--- config.mk ---
export PLATFORM = asap7
export DESIGN_NAME = fetch_align_8085
export DESIGN_NICKNAME = d
export VERILOG_FILES = /design/src/rtl/fetch_align_8085_pkg.sv /design/src/rtl/fetch_align_8085_byte_queue.sv /design/src/rtl/fetch_align_8085.sv
export SDC_FILE = /design/constraint.sdc
export NUM_CORES = 1
export LEC_CHECK = 0
export BUFFER_PORTS_ARGS = -buffer_cell BUFx2_ASAP7_75t_R
export CORE_ASPECT_RATIO = 0.5
export CORE_UTILIZATION = 35
export CORNER = TC
export DETAILED_ROUTE_END_ITERATION = 10
export RECOVER_POWER = 100
export SLEW_MARGIN = 0
export SYNTH_ARGS = -nofsm -noshare
export SYNTH_HDL_FRONTEND = slang
export SYNTH_SLANG_ARGS = --single-unit
export TNS_END_PERCENT = 20
--- constraint.sdc ---
# times in ps, capacitances in fF
create_clock -name clk -period 610 [get_ports clk]
set_input_delay 30.5 -clock clk [delete_from_list [all_inputs] [get_ports clk]]
set_output_delay 30.5 -clock clk [all_outputs]
set_load 0.5 [all_outputs]
--- src/rtl/fetch_align_8085_pkg.sv ---
// Shared definitions for the 8085 fetch/align stage: opcode constants,
// stage states and the instruction-length decode.
package pkg_8085;

    typedef enum logic {
        ST_RUN    = 1'b0,
        ST_HALTED = 1'b1
    } fetch_state_t;

    localparam logic [7:0] OP_NOP = 8'h00;
    localparam logic [7:0] OP_HLT = 8'h76;
    localparam logic [7:0] OP_JMP = 8'hC3;

    // Length is fully determined by the opcode byte; anything unlisted is 1 byte.
    function automatic logic [1:0] instr_len_8085(input logic [7:0] op);
        case (op)
            8'h01, 8'h11, 8'h21, 8'h31, 8'h22, 8'h2A, 8'h32, 8'h3A,
            8'hC3, 8'hCD, 8'hC2, 8'hCA, 8'hD2, 8'hDA, 8'hE2, 8'hEA,
            8'hF2, 8'hFA, 8'hC4, 8'hCC, 8'hD4, 8'hDC, 8'hE4, 8'hEC,
            8'hF4, 8'hFC:
                return 2'd3;
            8'h06, 8'h0E, 8'h16, 8'h1E, 8'h26, 8'h2E, 8'h36, 8'h3E,
            8'hC6, 8'hCE, 8'hD6, 8'hDE, 8'hE6, 8'hEE, 8'hF6, 8'hFE,
            8'hD3, 8'hDB:
                return 2'd2;
            default:
                return 2'd1;
        endcase
    endfunction

endpackage

--- src/rtl/fetch_align_8085_byte_queue.sv ---
// Circular byte FIFO: one push per cycle, pop of 0..3 bytes, flush and a
// three-byte peek at the head.
module byte_queue_8085
    import pkg_8085::*;
#(
    parameter int DEPTH = 4
) (
    input  logic                     clk,
    input  logic                     reset,
    input  logic                     push,
    input  logic [7:0]               push_data,
    input  logic [1:0]               pop_cnt,
    input  logic                     flush,
    output logic [$clog2(DEPTH):0]   count,
    output logic [7:0]               peek0,
    output logic [7:0]               peek1,
    output logic [7:0]               peek2
);

    localparam int PW = $clog2(DEPTH);
    localparam int CW = PW + 1;

    logic [7:0]    mem [DEPTH];
    logic [PW-1:0] head;
    logic [PW-1:0] tail;

    // Pointers wrap naturally because DEPTH is a power of two.
    assign peek0 = mem[head];
    assign peek1 = mem[head + PW'(1)];
    assign peek2 = mem[head + PW'(2)];

    // Storage is cleared on reset so the head byte reads as a 1-byte NOP.
    always_ff @(posedge clk or negedge reset) begin
        if (!reset) begin
            head  <= '0;
            tail  <= '0;
            count <= '0;
            for (int i = 0; i < DEPTH; i++) begin
                mem[i] <= OP_NOP;
            end
        end else if (flush) begin
            head  <= '0;
            tail  <= '0;
            count <= '0;
        end else begin
            if (push) begin
                mem[tail] <= push_data;
                tail      <= tail + PW'(1);
            end
            head  <= head + PW'(pop_cnt);
            count <= count + CW'(push) - CW'(pop_cnt);
        end
    end

endmodule

--- src/rtl/fetch_align_8085.sv ---
// 8085 instruction fetch and alignment: streams bytes into a small queue and
// hands complete 1..3 byte instructions to decode, with redirect and HLT.
module fetch_align_8085
    import pkg_8085::*;
#(
    parameter int          QDEPTH   = 4,
    parameter logic [15:0] RESET_PC = 16'h0000
) (
    input  logic        clk,
    input  logic        reset,
    output logic        imem_rd,
    output logic [15:0] imem_addr,
    input  logic [7:0]  imem_data,
    input  logic        redirect,
    input  logic [15:0] redirect_pc,
    input  logic        id_ready,
    output logic        id_valid,
    output logic [7:0]  id_opcode,
    output logic [7:0]  id_op1,
    output logic [7:0]  id_op2,
    output logic [1:0]  id_len,
    output logic [15:0] id_pc,
    output logic        halted
);

    localparam int CW = $clog2(QDEPTH) + 1;

    fetch_state_t  state;
    fetch_state_t  state_nxt;
    logic [15:0]   fpc;
    logic [15:0]   head_pc;
    logic          inflight;
    logic          fetch_ok;
    logic          handshake;
    logic [CW-1:0] count;
    logic [7:0]    peek0;
    logic [7:0]    peek1;
    logic [7:0]    peek2;
    logic [1:0]    q_len;

    byte_queue_8085 #(.DEPTH(QDEPTH)) u_queue (
        .clk       (clk),
        .reset     (reset),
        .push      (inflight && !redirect),
        .push_data (imem_data),
        .pop_cnt   (handshake ? q_len : 2'd0),
        .flush     (redirect),
        .count     (count),
        .peek0     (peek0),
        .peek1     (peek1),
        .peek2     (peek2)
    );

    assign q_len     = instr_len_8085(peek0);
    assign handshake = id_valid && id_ready;
    assign fetch_ok  = (state == ST_RUN) && !redirect
                       && ((count + CW'(inflight)) < CW'(QDEPTH));

    assign imem_addr = fpc;
    assign id_opcode = peek0;
    assign id_op1    = (q_len >= 2'd2) ? peek1 : 8'h00;
    assign id_op2    = (q_len == 2'd3) ? peek2 : 8'h00;
    assign id_len    = q_len;
    assign id_pc     = head_pc;

    always_ff @(posedge clk or negedge reset) begin
        if (!reset) begin
            state <= ST_RUN;
        end else begin
            state <= state_nxt;
        end
    end

    // Redirect overrides everything, including a HLT consumed in the same cycle.
    always_comb begin
        state_nxt = state;
        case (state)
            ST_RUN:    if (handshake && peek0 == OP_HLT) state_nxt = ST_HALTED;
            ST_HALTED: state_nxt = ST_HALTED;
            default:   state_nxt = ST_RUN;
        endcase
        if (redirect) begin
            state_nxt = ST_RUN;
        end
    end

    // The read strobe is held low while reset is asserted so it shows 0 immediately.
    always_comb begin
        imem_rd  = fetch_ok && reset;
        id_valid = (state == ST_RUN) && (count >= CW'(q_len));
        halted   = (state == ST_HALTED);
    end

    always_ff @(posedge clk or negedge reset) begin
        if (!reset) begin
            fpc      <= RESET_PC;
            head_pc  <= RESET_PC;
            inflight <= 1'b0;
        end else begin
            inflight <= fetch_ok;
            if (redirect) begin
                fpc     <= redirect_pc;
                head_pc <= redirect_pc;
            end else begin
                if (fetch_ok) fpc <= fpc + 16'd1;
                if (handshake) head_pc <= head_pc + 16'(q_len);
            end
        end
    end

endmodule

--- asap7_excerpts/config.mk ---
# Excerpt of asap7/config.mk
# A value set with ?= is a default, which the design's own settings replace.
export DONT_USE_CELLS          = *x1p*_ASAP7* *xp*_ASAP7*
export DONT_USE_CELLS          += SDF* ICG*
export PLACE_DENSITY ?= 0.60
export MIN_ROUTING_LAYER       ?= M2
export MIN_CLK_ROUTING_LAYER   ?= M4
export MAX_ROUTING_LAYER       ?= M7
--- asap7_excerpts/tech.lef ---
# Excerpt of asap7/lef/asap7_tech_1x_201209.lef
LAYER M1
  TYPE ROUTING ;
  DIRECTION VERTICAL ;
  PITCH 0.036 ;
  WIDTH 0.018 ;
END M1
LAYER M2
  TYPE ROUTING ;
  DIRECTION HORIZONTAL ;
  WIDTH 0.018 ;
  PITCH 0.045 0.036 ;
END M2
LAYER M3
  TYPE ROUTING ;
  DIRECTION VERTICAL ;
  PITCH 0.036 ;
  WIDTH 0.018 ;
END M3
LAYER M4
  TYPE ROUTING ;
  DIRECTION HORIZONTAL ;
  PITCH 0.048 ;
  WIDTH 0.024 ;
END M4
LAYER M5
  TYPE ROUTING ;
  DIRECTION VERTICAL ;
  PITCH 0.048 ;
  WIDTH 0.024 ;
END M5
LAYER M6
  TYPE ROUTING ;
  DIRECTION HORIZONTAL ;
  PITCH 0.064 ;
  WIDTH 0.032 ;
END M6
LAYER M7
  TYPE ROUTING ;
  DIRECTION VERTICAL ;
  PITCH 0.064 ;
  WIDTH 0.032 ;
  TYPE ROUTING ;
  DIRECTION VERTICAL ;
END M7
# Excerpt of asap7/lef/asap7sc7p5t_28_R_1x_220121a.lef
SITE asap7sc7p5t
  CLASS CORE ;
  SIZE 0.054 BY 0.270 ;
END asap7sc7p5t
--- asap7_excerpts/setRC.tcl ---
# Excerpt of asap7/setRC.tcl
# Resistance in kohm and capacitance in fF, per um of wire. Final timing uses extracted values instead.
set_layer_rc -layer M2 -resistance 4.62311E-02 -capacitance 1.84542E-01
set_layer_rc -layer M3 -resistance 3.63251E-02 -capacitance 1.53955E-01
set_layer_rc -layer M4 -resistance 2.03083E-02 -capacitance 1.89434E-01
set_layer_rc -layer M5 -resistance 1.93005E-02 -capacitance 1.71593E-01
set_layer_rc -layer M6 -resistance 1.18619E-02 -capacitance 1.76146E-01
set_layer_rc -layer M7 -resistance 1.25311E-02 -capacitance 1.47030E-01
set_wire_rc -signal -resistance 3.23151E-02 -capacitance 1.73323E-01
set_wire_rc -clock -resistance 5.13971E-02 -capacitance 1.44549E-01
--- asap7_excerpts/cells.lib ---
/* Excerpt of the cell library that the flow read, with its values unchanged. It holds, for a
   selection of cell families, the type with the most total area after synthesis (run 1). Some cells
   of the worst setup path after layout (run 1) are included. Delay tables are given for some arcs
   of that path, cut to the rows and columns near its slews and loads. Where several tables fit an
   arc's edges, the slowest sets its delay; tables that set no delay on this path are left out.
   Units and nominal conditions, the same in each file, are given once. Everything else is left out.
   */
/* asap7/lib/NLDM/asap7sc7p5t_AO_RVT_TT_nldm_211120.lib.gz */
library (asap7sc7p5t_AO_RVT_TT_nldm_211120) {
  delay_model : table_lookup;
  capacitive_load_unit (1,ff);
  leakage_power_unit : "1pW";
  time_unit : "1ps";
  voltage_unit : "1V";
  nom_temperature : 25;
  nom_voltage : 0.7;
  operating_conditions (PVT_0P7V_25C) {
    process : 1;
    temperature : 25;
    voltage : 0.7;
  }
  cell (AO21x1_ASAP7_75t_R) {
    area : 0.08748;
    leakage_power () {
      value : 121.333;
    }
    pin (Y) {
      direction : output;
      function : "(A1 * A2) + (B)";
    }
    pin (A1) {
      direction : input;
      capacitance : 0.556025;
      rise_capacitance : 0.556025;
      fall_capacitance : 0.547479;
    }
    pin (A2) {
      direction : input;
      capacitance : 0.57002;
      rise_capacitance : 0.57002;
      fall_capacitance : 0.56961;
    }
    pin (B) {
      direction : input;
      capacitance : 0.570737;
      rise_capacitance : 0.56451;
      fall_capacitance : 0.570737;
    }
  }
}
/* asap7/lib/NLDM/asap7sc7p5t_OA_RVT_TT_nldm_211120.lib.gz */
library (asap7sc7p5t_OA_RVT_TT_nldm_211120) {
  lu_table_template (delay_template_7x7_x1) {
    variable_1 : input_net_transition;
    variable_2 : total_output_net_capacitance;
  }
  cell (OA211x2_ASAP7_75t_R) {
    area : 0.11664;
    leakage_power () {
      value : 158.446;
    }
    pin (Y) {
      direction : output;
      function : "(A1 * B * C) + (A2 * B * C)";
      timing () {
        related_pin : "B";
        timing_sense : positive_unate;
        timing_type : combinational;
        when : "(A1 * !A2 * C)";
        cell_rise (delay_template_7x7_x1) {
          index_1 ("20, 40, 80");
          index_2 ("2.88, 5.76");
          values ( \
            "34.6914, 41.607", \
            "39.3389, 46.2939", \
            "46.1961, 53.2508" \
          );
        }
      }
    }
    pin (A1) {
      direction : input;
      capacitance : 0.488092;
      rise_capacitance : 0.483123;
      fall_capacitance : 0.488092;
    }
    pin (A2) {
      direction : input;
      capacitance : 0.516908;
      rise_capacitance : 0.516651;
      fall_capacitance : 0.516908;
    }
    pin (B) {
      direction : input;
      capacitance : 0.393812;
      rise_capacitance : 0.393812;
      fall_capacitance : 0.387549;
    }
    pin (C) {
      direction : input;
      capacitance : 0.404454;
      rise_capacitance : 0.404454;
      fall_capacitance : 0.395856;
    }
  }
}
/* asap7/lib/NLDM/asap7sc7p5t_SEQ_RVT_TT_nldm_220123.lib */
library (asap7sc7p5t_SEQ_RVT_TT_nldm_220123) {
  cell (DFFASRHQNx1_ASAP7_75t_R) {
    area : 0.37908;
    leakage_power () {
      value : 288.555;
    }
    pin (QN) {
      direction : output;
      function : "IQN";
    }
    pin (CLK) {
      direction : input;
      capacitance : 0.462899;
      rise_capacitance : 0.462899;
      fall_capacitance : 0.461096;
    }
    pin (D) {
      direction : input;
      capacitance : 0.561679;
      rise_capacitance : 0.561679;
      fall_capacitance : 0.558755;
    }
    pin (RESETN) {
      direction : input;
      capacitance : 0.73979;
      rise_capacitance : 0.73979;
      fall_capacitance : 0.737324;
    }
    pin (SETN) {
      direction : input;
      capacitance : 1.07945;
      rise_capacitance : 1.07724;
      fall_capacitance : 1.07945;
    }
    ff (IQN,IQNN) {
      clear : "!SETN";
      clocked_on : "CLK";
      next_state : "!D";
      preset : "!RESETN";
    }
  }
}
/* asap7/lib/NLDM/asap7sc7p5t_SIMPLE_RVT_TT_nldm_211120.lib.gz */
library (asap7sc7p5t_SIMPLE_RVT_TT_nldm_211120) {
  lu_table_template (delay_template_7x7_x1) {
    variable_1 : input_net_transition;
    variable_2 : total_output_net_capacitance;
  }
  cell (AND5x1_ASAP7_75t_R) {
    area : 0.11664;
    pin (Y) {
      direction : output;
      function : "(A * B * C * D * E)";
      timing () {
        related_pin : "C";
        timing_sense : positive_unate;
        timing_type : combinational;
        cell_rise (delay_template_7x7_x1) {
          index_1 ("5, 10, 20, 40");
          index_2 ("5.76, 11.52");
          values ( \
            "59.0264, 82.5559", \
            "60.15, 83.6899", \
            "62.0912, 85.6268", \
            "65.6967, 89.2544" \
          );
        }
      }
    }
    pin (A) {
      direction : input;
      capacitance : 0.515454;
      rise_capacitance : 0.513543;
      fall_capacitance : 0.515454;
    }
    pin (B) {
      direction : input;
      capacitance : 0.467662;
      rise_capacitance : 0.467662;
      fall_capacitance : 0.45698;
    }
    pin (C) {
      direction : input;
      capacitance : 0.466734;
      rise_capacitance : 0.466734;
      fall_capacitance : 0.454886;
    }
    pin (D) {
      direction : input;
      capacitance : 0.468173;
      rise_capacitance : 0.468173;
      fall_capacitance : 0.455267;
    }
    pin (E) {
      direction : input;
      capacitance : 0.505024;
      rise_capacitance : 0.505024;
      fall_capacitance : 0.491115;
    }
  }
  cell (FAx1_ASAP7_75t_R) {
    area : 0.20412;
    pin (CON) {
      direction : output;
      function : "(!A * !B) + (!A * !CI) + (!B * !CI)";
      timing () {
        related_pin : "CI";
        timing_sense : negative_unate;
        timing_type : combinational;
        when : "(A * !B)";
        cell_fall (delay_template_7x7_x1) {
          index_1 ("20, 40");
          index_2 ("1.44, 2.88");
          values ( \
            "23.1991, 31.6901", \
            "29.6789, 38.1638" \
          );
        }
      }
    }
    pin (SN) {
      direction : output;
      function : "(A * B * !CI) + (A * !B * CI) + (!A * B * CI) + (!A * !B * !CI)";
    }
    pin (A) {
      direction : input;
      capacitance : 1.82696;
      rise_capacitance : 1.82329;
      fall_capacitance : 1.82696;
    }
    pin (B) {
      direction : input;
      capacitance : 1.99671;
      rise_capacitance : 1.99586;
      fall_capacitance : 1.99671;
    }
    pin (CI) {
      direction : input;
      capacitance : 1.49446;
      rise_capacitance : 1.4923;
      fall_capacitance : 1.49446;
    }
  }
  cell (OR3x1_ASAP7_75t_R) {
    area : 0.08748;
    pin (Y) {
      direction : output;
      function : "(A) + (B) + (C)";
      timing () {
        related_pin : "C";
        timing_sense : positive_unate;
        timing_type : combinational;
        cell_fall (delay_template_7x7_x1) {
          index_1 ("5, 10, 20");
          index_2 ("0.72, 1.44, 2.88");
          values ( \
            "27.9606, 31.5357, 37.4773", \
            "29.074, 32.6708, 38.621", \
            "31.1625, 34.7543, 40.6799" \
          );
        }
      }
    }
    pin (A) {
      direction : input;
      capacitance : 0.591509;
      rise_capacitance : 0.591509;
      fall_capacitance : 0.589412;
    }
    pin (B) {
      direction : input;
      capacitance : 0.553062;
      rise_capacitance : 0.541743;
      fall_capacitance : 0.553062;
    }
    pin (C) {
      direction : input;
      capacitance : 0.553348;
      rise_capacitance : 0.540973;
      fall_capacitance : 0.553348;
    }
  }
}
Word-level counts from Yosys, hierarchy flattened

Cells that the tools add are included.

Add/sub/neg operators: 9
Order comparisons: 8
Eq/ne operators: 46
Muxes and demuxes: 27
Bitwise gates (word level): 6
Reduce and logical (&&, ||, !) cells: 15

Operator list:

| kind                                                                  | number |
|---|---|
| 8-bit equality test, second input constant                            | 28 |
| 8-bit by 6-bit equality test with 1-bit output, second input constant | 10 |
| 8-bit 2-to-1 mux                                                      | 9 |
| 16-bit 2-to-1 mux                                                     | 4 |
| 8-bit binary-select mux with 2-bit select                             | 3 |
| 32-bit bitwise mux                                                    | 1 |
| 26-bit OR reduction                                                   | 1 |
| 8-bit by 5-bit equality test with 1-bit output, second input constant | 3 |
| 18-bit OR reduction                                                   | 1 |
| 16-bit by 1-bit adder with 16-bit output, second input constant       | 1 |
| 16-bit by 2-bit adder with 16-bit output                              | 1 |
| 8-bit demux with 2-bit select                                         | 1 |
| 3-bit greater-or-equal comparator, second input constant              | 4 |
| 2-bit inverter with 3-bit output                                      | 4 |
| 8-bit by 1-bit equality test with 1-bit output, second input constant | 1 |
| 8-bit by 3-bit equality test with 1-bit output, second input constant | 1 |
| 8-bit by 4-bit equality test with 1-bit output, second input constant | 1 |
| 8-bit by 7-bit equality test with 1-bit output, second input constant | 1 |
| 1-bit logical AND                                                     | 8 |
| 2-bit 2-to-1 mux                                                      | 4 |
| 3-bit by 1-bit adder with 3-bit output                                | 2 |
| 2-bit nonzero test                                                    | 3 |
| 2-bit by 1-bit adder with 2-bit output, second input constant         | 2 |
| 2-bit case mux with 2 select lines                                    | 1 |
| other kinds (14)                                                      | 16 |

Bits in registers: 73
Bits of input ports: 28
Output and inout port bits: 61

Depth between registers and ports, before layout

Gate-level depths: netlist (run 1).

Depth after elaboration: 14
Mapped depth: 20

By module

Synthesis (run 1) repeated with hierarchy kept, for this count alone.

Cells, all modules: 626
Area, all modules: 78.353 sq um

Modules (own cells, without submodules):

| module           | times used | cells an instance | area each (sq um) |
|---|---|---|---|
| fetch_align_8085 | 1          | 329               | 39.220 |
| byte_queue_8085  | 1          | 297               | 39.133 |

Worst setup path after synthesis (run 1)

OpenSTA, ideal clock, no wires.

Path type: reg-to-reg
From: reg u_queue.head[0]
To: reg head_pc[15] (netlist: id_pc[15])
Arrival: 650.0 ps
Data required time: 602.2 ps
Slack: -47.8 ps
Stages on the path, launching flop included: 20
Cells stage by stage: DFFASRHQNx1 BUFx6f BUFx6f BUFx2 OA211x2 OR4x1 NOR3x1 AO21x1 OR3x1 BUFx2 FAx1 OR3x1 OR2x2 OR3x1 OR3x1 OR2x2 OR3x1 AO21x1 OR5x1 AO31x2

Longest elaborated chain between the ends: 11
Elaborated cells on any way between the ends: 58

RTL lines:

| item                                                                             | RTL line                          | RTL |
|---|---|---|
| start, declared                                                                  | fetch_align_8085_byte_queue.sv:24 | `logic [PW-1:0] head;` |
| start signal, assigned                                                           | fetch_align_8085_byte_queue.sv:50 | `head <= head + PW'(pop_cnt);` |
| 2-bit inverter with 3-bit output (implied by the code) *                         | fetch_align_8085_byte_queue.sv:28 | `assign peek0 = mem[head];` |
| 8-bit binary-select mux with 2-bit select *                                      | fetch_align_8085_byte_queue.sv:28 |  |
| 8-bit 2-to-1 mux (implied by the code) * (2 in series)                           | fetch_align_8085_byte_queue.sv:28 |  |
| 8-bit by 1-bit equality test with 1-bit output (tied with other cells)           | fetch_align_8085_pkg.sv:16        | `case (op)` |
| 26-bit OR reduction / 18-bit OR reduction (equally long branches)                | fetch_align_8085_pkg.sv:16        |  |
| 2-bit case mux with 2 select lines *                                             | fetch_align_8085_pkg.sv:16        |  |
| via id_len[1]                                                                    | fetch_align_8085.sv:21            | `output logic [1:0] id_len,` |
| branches (longest 4 deep; another with 16-bit by 2-bit adder with 16-bit output) | -                                 |  |
| end signal, assigned                                                             | fetch_align_8085.sv:103           | `head_pc <= redirect_pc;` |
| end signal, assigned                                                             | fetch_align_8085.sv:106           | `if (handshake) head_pc <= head_pc + 16'(q_len);` |
| end, declared                                                                    | fetch_align_8085.sv:31            | `logic [15:0] head_pc;` |

Mark *: on every way through the listed nets, which the timed path passes. The select of a mux whose other input is x is not followed.
A chain may end at the register's enable or synchronous reset.

Worst setup path after layout (run 1)

From: reg u_queue.head[0]
To: reg head_pc[13] (netlist: id_pc[13])

Longest elaborated chain between the ends: 11
Elaborated cells on any way between the ends: 58

RTL lines:

| item                                                                             | RTL line |
|---|---|
| 2-bit inverter with 3-bit output (implied by the code) *                         | fetch_align_8085_byte_queue.sv:28 |
| 8-bit binary-select mux with 2-bit select *                                      | fetch_align_8085_byte_queue.sv:28 |
| 8-bit 2-to-1 mux (implied by the code) * (2 in series)                           | fetch_align_8085_byte_queue.sv:28 |
| 8-bit by 1-bit equality test with 1-bit output (tied with other cells)           | fetch_align_8085_pkg.sv:16 |
| 26-bit OR reduction / 18-bit OR reduction (equally long branches)                | fetch_align_8085_pkg.sv:16 |
| 2-bit case mux with 2 select lines *                                             | fetch_align_8085_pkg.sv:16 |
| branches (longest 4 deep; another with 16-bit by 2-bit adder with 16-bit output) | - |

Every way passes the cells marked *. The select of a mux whose other input is x is not followed.

The excerpt's cells in the synthesized netlist (run 1)

Instances and area:

| cell type                     | number | area of all instances (sq um) |
|---|---|---|
| DFFASRHQNx1                   | 73     | 27.673 |
| AO21x1                        | 74     | 6.474 |
| OA211x2                       | 42     | 4.899 |
| OR3x1                         | 20     | 1.750 |
| FAx1                          | 2      | 0.408 |
| AND5x1                        | 2      | 0.233 |
| types not in the excerpt (37) | 351    | 33.374 |
| all cells                     | 564    | 74.810 |

Worst setup path after layout (run 1), arc by arc

With extracted wires. A load is pins plus wire; the timer also models wire resistance, so a delay can differ from the table's value at that load.

Path type: reg-to-reg
Launch clock arrival: 65.2 ps

Arc by arc:

| cell type   | timing arc | edges        | wire delay to the input (ps) | input transition (ps) | output load (fF) | arc delay (ps) | output arrival (ps) |
|---|---|---|---|---|---|---|---|
| DFFASRHQNx1 | CLK -> QN  | rise -> fall | 0.0                          | 24.5                  | 1.96             | 67.7           | 133.0 |
| BUFx3       | A -> Y     | fall -> fall | 0.1                          | 32.2                  | 2.81             | 27.8           | 160.9 |
| BUFx6f      | A -> Y     | fall -> fall | 0.3                          | 12.0                  | 5.43             | 20.2           | 181.4 |
| NAND2x1     | B -> Y     | fall -> rise | 0.4                          | 11.3                  | 1.10             | 12.2           | 194.1 |
| OA211x2     | B -> Y     | rise -> rise | 0.1                          | 21.6                  | 3.53             | 36.4           | 230.5 |
| NOR2x2      | A -> Y     | rise -> fall | 0.6                          | 24.3                  | 1.87             | 15.4           | 246.5 |
| INVx2       | A -> Y     | fall -> rise | 0.1                          | 15.0                  | 1.48             | 9.7            | 256.4 |
| AND5x1      | C -> Y     | rise -> rise | 0.1                          | 10.6                  | 1.21             | 41.6           | 298.2 |
| AO32x2      | B1 -> Y    | rise -> rise | 0.1                          | 20.4                  | 2.76             | 36.9           | 335.2 |
| OR3x1       | B -> Y     | rise -> rise | 0.4                          | 21.4                  | 2.54             | 26.3           | 361.9 |
| FAx1        | CI -> CON  | rise -> fall | 0.4                          | 26.4                  | 1.76             | 27.1           | 389.3 |
| OR3x1       | B -> Y     | fall -> fall | 0.2                          | 37.7                  | 1.29             | 37.8           | 427.3 |
| OR2x2       | A -> Y     | fall -> fall | 0.1                          | 16.5                  | 1.33             | 26.1           | 453.4 |
| OR3x1       | B -> Y     | fall -> fall | 0.1                          | 11.0                  | 1.56             | 32.8           | 486.3 |
| OR3x1       | C -> Y     | fall -> fall | 0.2                          | 18.4                  | 1.40             | 34.1           | 520.7 |
| OR2x2       | B -> Y     | fall -> fall | 0.1                          | 16.9                  | 1.40             | 26.2           | 547.0 |
| OR3x1       | C -> Y     | fall -> fall | 0.1                          | 11.4                  | 1.54             | 33.3           | 580.4 |
| AOI211x1    | B -> Y     | fall -> rise | 0.1                          | 18.0                  | 3.93             | 34.8           | 615.3 |
| XNOR2x2     | B -> Y     | rise -> rise | 0.5                          | 64.5                  | 0.66             | 35.9           | 651.7 |
| AO21x2      | A2 -> Y    | rise -> rise | 0.1                          | 10.6                  | 0.61             | 19.9           | 671.6 |

Arrival: 671.7 ps
Data required time: 658.8 ps
Slack: -12.9 ps

==> flow_summary.yaml, run 1 <==
detailed_routing:
  dr.first_iter.drc_count: 154
  wirelength_microns: 1811
  viasPerCell: 6.933
  antenna_left: 0
  vias: 6018
  dr.pass1.iters: 4
  post_drt_wl_per_cell_microns: 2.086
  drcViolationCount: 0
cells_and_area:
  multi_input_area_sq_um: 40.98
  fillerInstances: 1105
  seq_area_sq_um: 27.67
  area_growth_pct: 25.08
  design_area_sq_um: 93.57
  finalNetCount: 819
  drive_above_1_share: 0.4496
  antenna_cells: 0
worst_setup_path:
  cp-start-kind: "flip-flop"
  cp_max_fo: 5
  reg2reg_depth: 19
  worst_ep_arrival_time_ps: 672
  endpoint_kind: "flip-flop"
  critPathKind: "reg2reg"
  worstPathRequired_ps: 659
run_status:
  status: "finished with violations"
  violations: "negative setup slack"
min_path:
  hold_path_class: "in2reg"
  whs_path_depth: 3
global_route:
  gr-total-overflow: 0
  grt_pass1_vias: 5612
  grt_pass1_wl_microns: 2835
  grt_usage: 0.08026
  grt_max_degree: 57
floorplanning:
  dieArea_sq_um: 279.8
  die_w_microns: 22.68
  die_h_microns: 12.34
  start_util: 0.3630
  ios: 89
  core_sq_um: 206.1
  rows: 37
timing:
  fmax_mhz: 1605
  drv_slew: 0
  relSlewSlack: 0.2070
  rsz0062_at_grt: "true"
  period_minus_slack_ps: 622.9
  timing.hold.ws_ps: 5.015
  hold_viol_final: 0
  fin_skew_ps: 4.234
  tightest_slew_ps: 253.8
  fin_crit_sh: 1.021
  setup_violations: 3
  finalWorstSetupSlack_ps: -12.90
  fin_setup_tns_ps: -27.03
clocking:
  ctsRootBufferMaster: "BUFx4"
  cts_tree: "built"
  cts_made_buffers: 9
  clock_sinks: 73
  clockBufferDepth: 2
  htree_levels: 3
  clk_pin_slew_ps: 25
  worstSkewPairLatency_ps: 65
synthesis:
  syn_area_sq_um: 74.81
  netlist.area_leader.share: 0.3699
  synthFlopType: "DFFASRHQNx1"
  async_flop_share: 1.000
  ys_ff_latch: 73
  yosysWarnings: 1
  ys_seq_area_frac: 0.3699
  yosys-top-cells-area: "DFFASRHQNx1 (37%), AO21x1 (8.7%), OA211x2 (6.5%)"
  postSynthCellCount: 564
  yosys.area.top_type: "DFFASRHQNx1"
  synth_cell_types: 43
  synthMostInstantiatedCell: "AO21x1"
  yosys-top-cells-count: "AO21x1 (74), DFFASRHQNx1 (73), INVx1 (66), NAND2x1 (43), OA211x2 (42)"
  syn_avg_cell_area_sq_um: 0.1326
placement:
  place_ws_ps: -13.72
  gp_congestion: 0.5538
  dpl.hpwl_microns: 1311
  io_buffer_count: 88
  placed_area_sq_um: 88.27
pwr:
  peakVddDrop_uv: 3195
  power_uw: 995.1
  power_density_nw_per_um2: 10630
  power.leakage_uw: 0.07188
run:
  cap_violations: 0
-- path summary, 6_finish.rpt --
check | slack (ps) | start | to
max | -13 | u_queue.head[0] | id_pc[13]
min | 5 | imem_data[6] | u_queue.mem[30]
max reg2reg | -13 | u_queue.head[0] | id_pc[13]
min reg2reg | 71 | u_queue.mem[5] | u_queue.mem[5]
max in group asynchronous | 502 | reset | id_pc[6]
min in group asynchronous | 9 | reset | u_queue.mem[12]
-- placed cells by master (no fill, tap or decap), types with 5 or more instances in the layout --
cell / n
AO211x2: 6
BUFx2: 120
INVx1: 64
XNOR2x1: 8
XNOR2x2: 14
NOR2x1: 32
OA211x2: 42
DFFASRHQNx1: 73
AO21x1: 74
AOI21x1: 6
BUFx6f: 6
AO31x2: 5
NAND2x1: 41
OR4x1: 6
OA21x2: 29
TIEHIx1: 73
AO221x1: 5
AND2x2: 36
AND3x1: 9
AO32x1: 10
OR2x2: 10
BUFx4: 9
BUFx3: 52
OR3x1: 20
-- state kept, by name, summed over array words and instances (netlist names) --
signal         flops
u_queue.mem       32
id_pc             16
imem_addr         16
u_queue.count      3
u_queue.head       2
u_queue.tail       2
halted             1
inflight           1
-- metal layers --
layer,up-vias,wire length (microns),track usage
M1,2285,-,-
M2,3341,727,0.1849
M7,-,0,0
M4,65,172,0.03220
M5,0,48,0.01662
M3,327,864,0.1581
M6,0,0,0
-- per-stage QoR --
step | std cells | utilization
floorplan | 636 | -
global placement | 813 | 0.4283
detailed placement | 813 | 0.4283
CTS | 858 | 0.4476
global route | 868 | 0.4541
finish | 868 | 0.4541
-- logic make-up after synthesis --
group / synth area share
flops: 0.3699
xor+xnor: 0.05301
compound gates: 0.2832
simple gates: 0.2039
other cells: 0.0005847
fa+ha+maj: 0.005457
buf+inv: 0.08400
-- repair_timing --
item	CTS	global route
gates cloned	2	0
endpoints found under the hold margin	70	5
resized for setup	4	16
pin swaps	9	16
hold buffers	25	4
setup buffers	2	6
endpoints found under the setup margin	3	4
-- worst max-delay path: stages, from the launching register on --
cell         delay [ps]
DFFASRHQNx1          68
BUFx3                28
BUFx6f               20
NAND2x1              12
OA211x2              36
NOR2x2               15
INVx2                10
AND5x1               42
AO32x2               37
OR3x1                26
FAx1                 27
OR3x1                38
OR2x2                26
OR3x1                33
OR3x1                34
OR2x2                26
OR3x1                33
AOI211x1             35
XNOR2x2              36
AO21x2               20
-- where the power goes --
group	switching, uW	internal (uW)	leakage [uW]	total, uW
sequential	47.0	194	0.0128	241
combinational	287	371	0.0571	658
clock	53.5	42.0	0.00198	95.5
total	388	607	0.0719	995
-- cell type report --
| type | count | area share |
|---|---|---|
| multi-input combinational | 383 | 0.4380 |
| sequential | 73 | 0.2957 |
| timing repair buffer | 180 | 0.1575 |
| tie | 73 | 0.03412 |
| inverter | 69 | 0.03381 |
| tap | 74 | 0.02306 |
| clock buffer | 12 | 0.01433 |
| clock inverter | 4 | 0.003428 |
Note: power is estimated with default switching activity, not from simulation.
==> run 2, diff against run 1 <==
Settings changed: REMOVE_ABC_BUFFERS set to 1, SLEW_MARGIN 0 to 20, TNS_END_PERCENT 20 to not set.
==> run 2 against run 1 <==
The run still ends with negative setup slack unresolved; cell count rose by 0.46%; clock skew is 0.12 ps lower; critical path depth unchanged; flip-flop and latch count is the same; clock power up 2.2%; highest routed layer unchanged.
==> flow_summary.yaml, run 2 (synthesized netlist as in run 1, its figures left out) <==
global_route:
  grt_pass1_wl_microns: 2848
  grt_max_degree: 53
  gr-total-overflow: 0
  grt_usage: 0.08046
  grt_pass1_vias: 5713
detailed_routing:
  dr.pass1.iters: 3
  viasPerCell: 7.068
  wl_m4_microns: 153
  antenna_left: 0
  route.m3.wl_microns: 870
  post_drt_wl_per_cell_microns: 2.112
  wl_m2_microns: 768
  vias: 6163
  wirelength_microns: 1842
  dr.first_iter.drc_count: 131
  drcViolationCount: 0
  highest_layer: "M5"
placement:
  place_ws_ps: -18.68
  dp.cells: 811
  dpl.hpwl_microns: 1308
  io_buffer_count: 88
  gp_congestion: 0.5513
  placed_area_sq_um: 88.03
run_status:
  violations: "negative setup slack"
  status: "finished with violations"
cells_and_area:
  final_cell_mix: "BUFx2 (120), AO21x1 (74), DFFASRHQNx1 (73), TIEHIx1 (73), INVx1 (65)"
  design_area_sq_um: 94.01
  drive_above_1_share: 0.4511
  final_util: 0.4562
  largest_reg_flops: 32
  finalNetCount: 823
  antenna_cells: 0
  largest-register: "u_queue.mem"
  area_growth_pct: 25.67
  final_cells: 872
  layout_commonest_cell: "BUFx2"
clocking:
  ctsRootBufferMaster: "BUFx4"
  cts_made_buffers: 9
  htree_levels: 3
  clk_pin_slew_ps: 25
  clock_sinks: 73
  worstSkewPairLatency_ps: 65
  cts_tree: "built"
  clockBufferDepth: 2
timing:
  rsz0062_at_grt: "true"
  fin_crit_sh: 1.003
  setup_violations: 1
  finalWorstSetupSlack_ps: -1.948
  fmax_mhz: 1634
  tightest_slew_ps: 270.6
  relSlewSlack: 0.1545
  drv_slew: 0
  hold_viol_final: 0
  period_minus_slack_ps: 611.9
  fin_skew_ps: 4.113
floorplanning:
  ios: 89
  start_util: 0.3630
  dieArea_sq_um: 279.8
  die_w_microns: 22.68
  core_sq_um: 206.1
  die_h_microns: 12.34
  rows: 37
worst_setup_path:
  cp-start-kind: "flip-flop"
  endpoint_kind: "flip-flop"
  worst_ep_arrival_time_ps: 660
  cp_max_fo: 5
  critPathKind: "reg2reg"
  worstPathRequired_ps: 658
pwr:
  power.leakage_uw: 0.07269
  power_uw: 1015
  power_density_nw_per_um2: 10790
  peakVddDrop_uv: 3609
min_path:
  hold_path_class: "in2reg"
run:
  cap_violations: 0
## run 2: changes by cell type in the layout (fill, tap and decap cells not counted), sizes merged
cell	before	now
BUF	192	196
## run 2: through the flow
step           hold WS [ps]  TNS (ps)
2_1_floorplan         9.337     -3114
4_1_cts              0.9979    -9.209
5_1_grt              0.9927    -43.36
3_5_place_dp          50.62    -53.78
6_report              4.546    -1.948
3_3_place_gp          51.22    -31.04
## run 2: worst max-delay path: stages (launching register included)
cell and delay (ps):
DFFASRHQNx1 63, BUFx6f 27, BUFx6f 22, NAND2x2 10, OA211x2 34, NOR2x2 14
INVx2 9, AND5x1 41, AO32x2 39, OR3x1 28, FAx1 27, OR3x1 38
OR2x2 27, OR3x1 32, OR3x1 32, OR2x2 26, OR3x1 33, AOI211x1 33
XNOR2x2 35, AO21x2 20
## run 2: area by class of cell
| class | instances | area (sq um) |
|---|---|---|
| Multi-Input combinational cell | 383 | 41.07 |
| Clock inverter | 4 | 0.3062 |
| Timing Repair Buffer | 184 | 15.12 |
| Tie cell | 73 | 3.193 |
| Tap cell | 74 | 2.158 |
| Fill cell | 1131 | 112.1 |
| Sequential cell | 73 | 27.67 |
| Clock buffer | 12 | 1.371 |
| Inverter | 69 | 3.120 |
## run 2: worst paths after layout
| kind | start | end | slack (ps) | cells past startpoint |
|---|---|---|---|---|
| worst max-delay path | u_queue.head[0] | id_pc[13] | -2 | 19 |
| worst min-delay path | imem_data[2] | u_queue.mem[18] | 5 | 3 |
| worst max register to register | u_queue.head[0] | id_pc[13] | -2 | 19 |
| worst min register to register | u_queue.mem[3] | u_queue.mem[3] | 71 | 2 |
| max in group asynchronous | reset | u_queue.mem[4] | 505 | 3 |
| min in group asynchronous | reset | imem_addr[15] | 10 | 3 |
## run 2: layer usage
metal  vias to the layer above  GRT usage
M5                           0    0.01917
M3                         309     0.1585
M2                        3497     0.1897
M4                          63    0.02551
M1                        2294          -
M7                           -          0
M6                           0          0
## run 2: power breakdown
group          internal [uW]  total, uW  switching, uW
Combinational            381        676            294
Clock                   43.2       97.6           54.4
Sequential               194        241           47.3
Total                    619       1010            396
## run 2: timing repair
action | 4_1_cts | 5_1_grt
gates cloned | 2 | 0
hold buffers | 27 | 2
setup buffers | 9 | 5
endpoints found under the setup margin | 4 | 4
endpoints found under the hold margin | 76 | 3
gates resized for setup | 13 | 1
pin swaps | 19 | 10
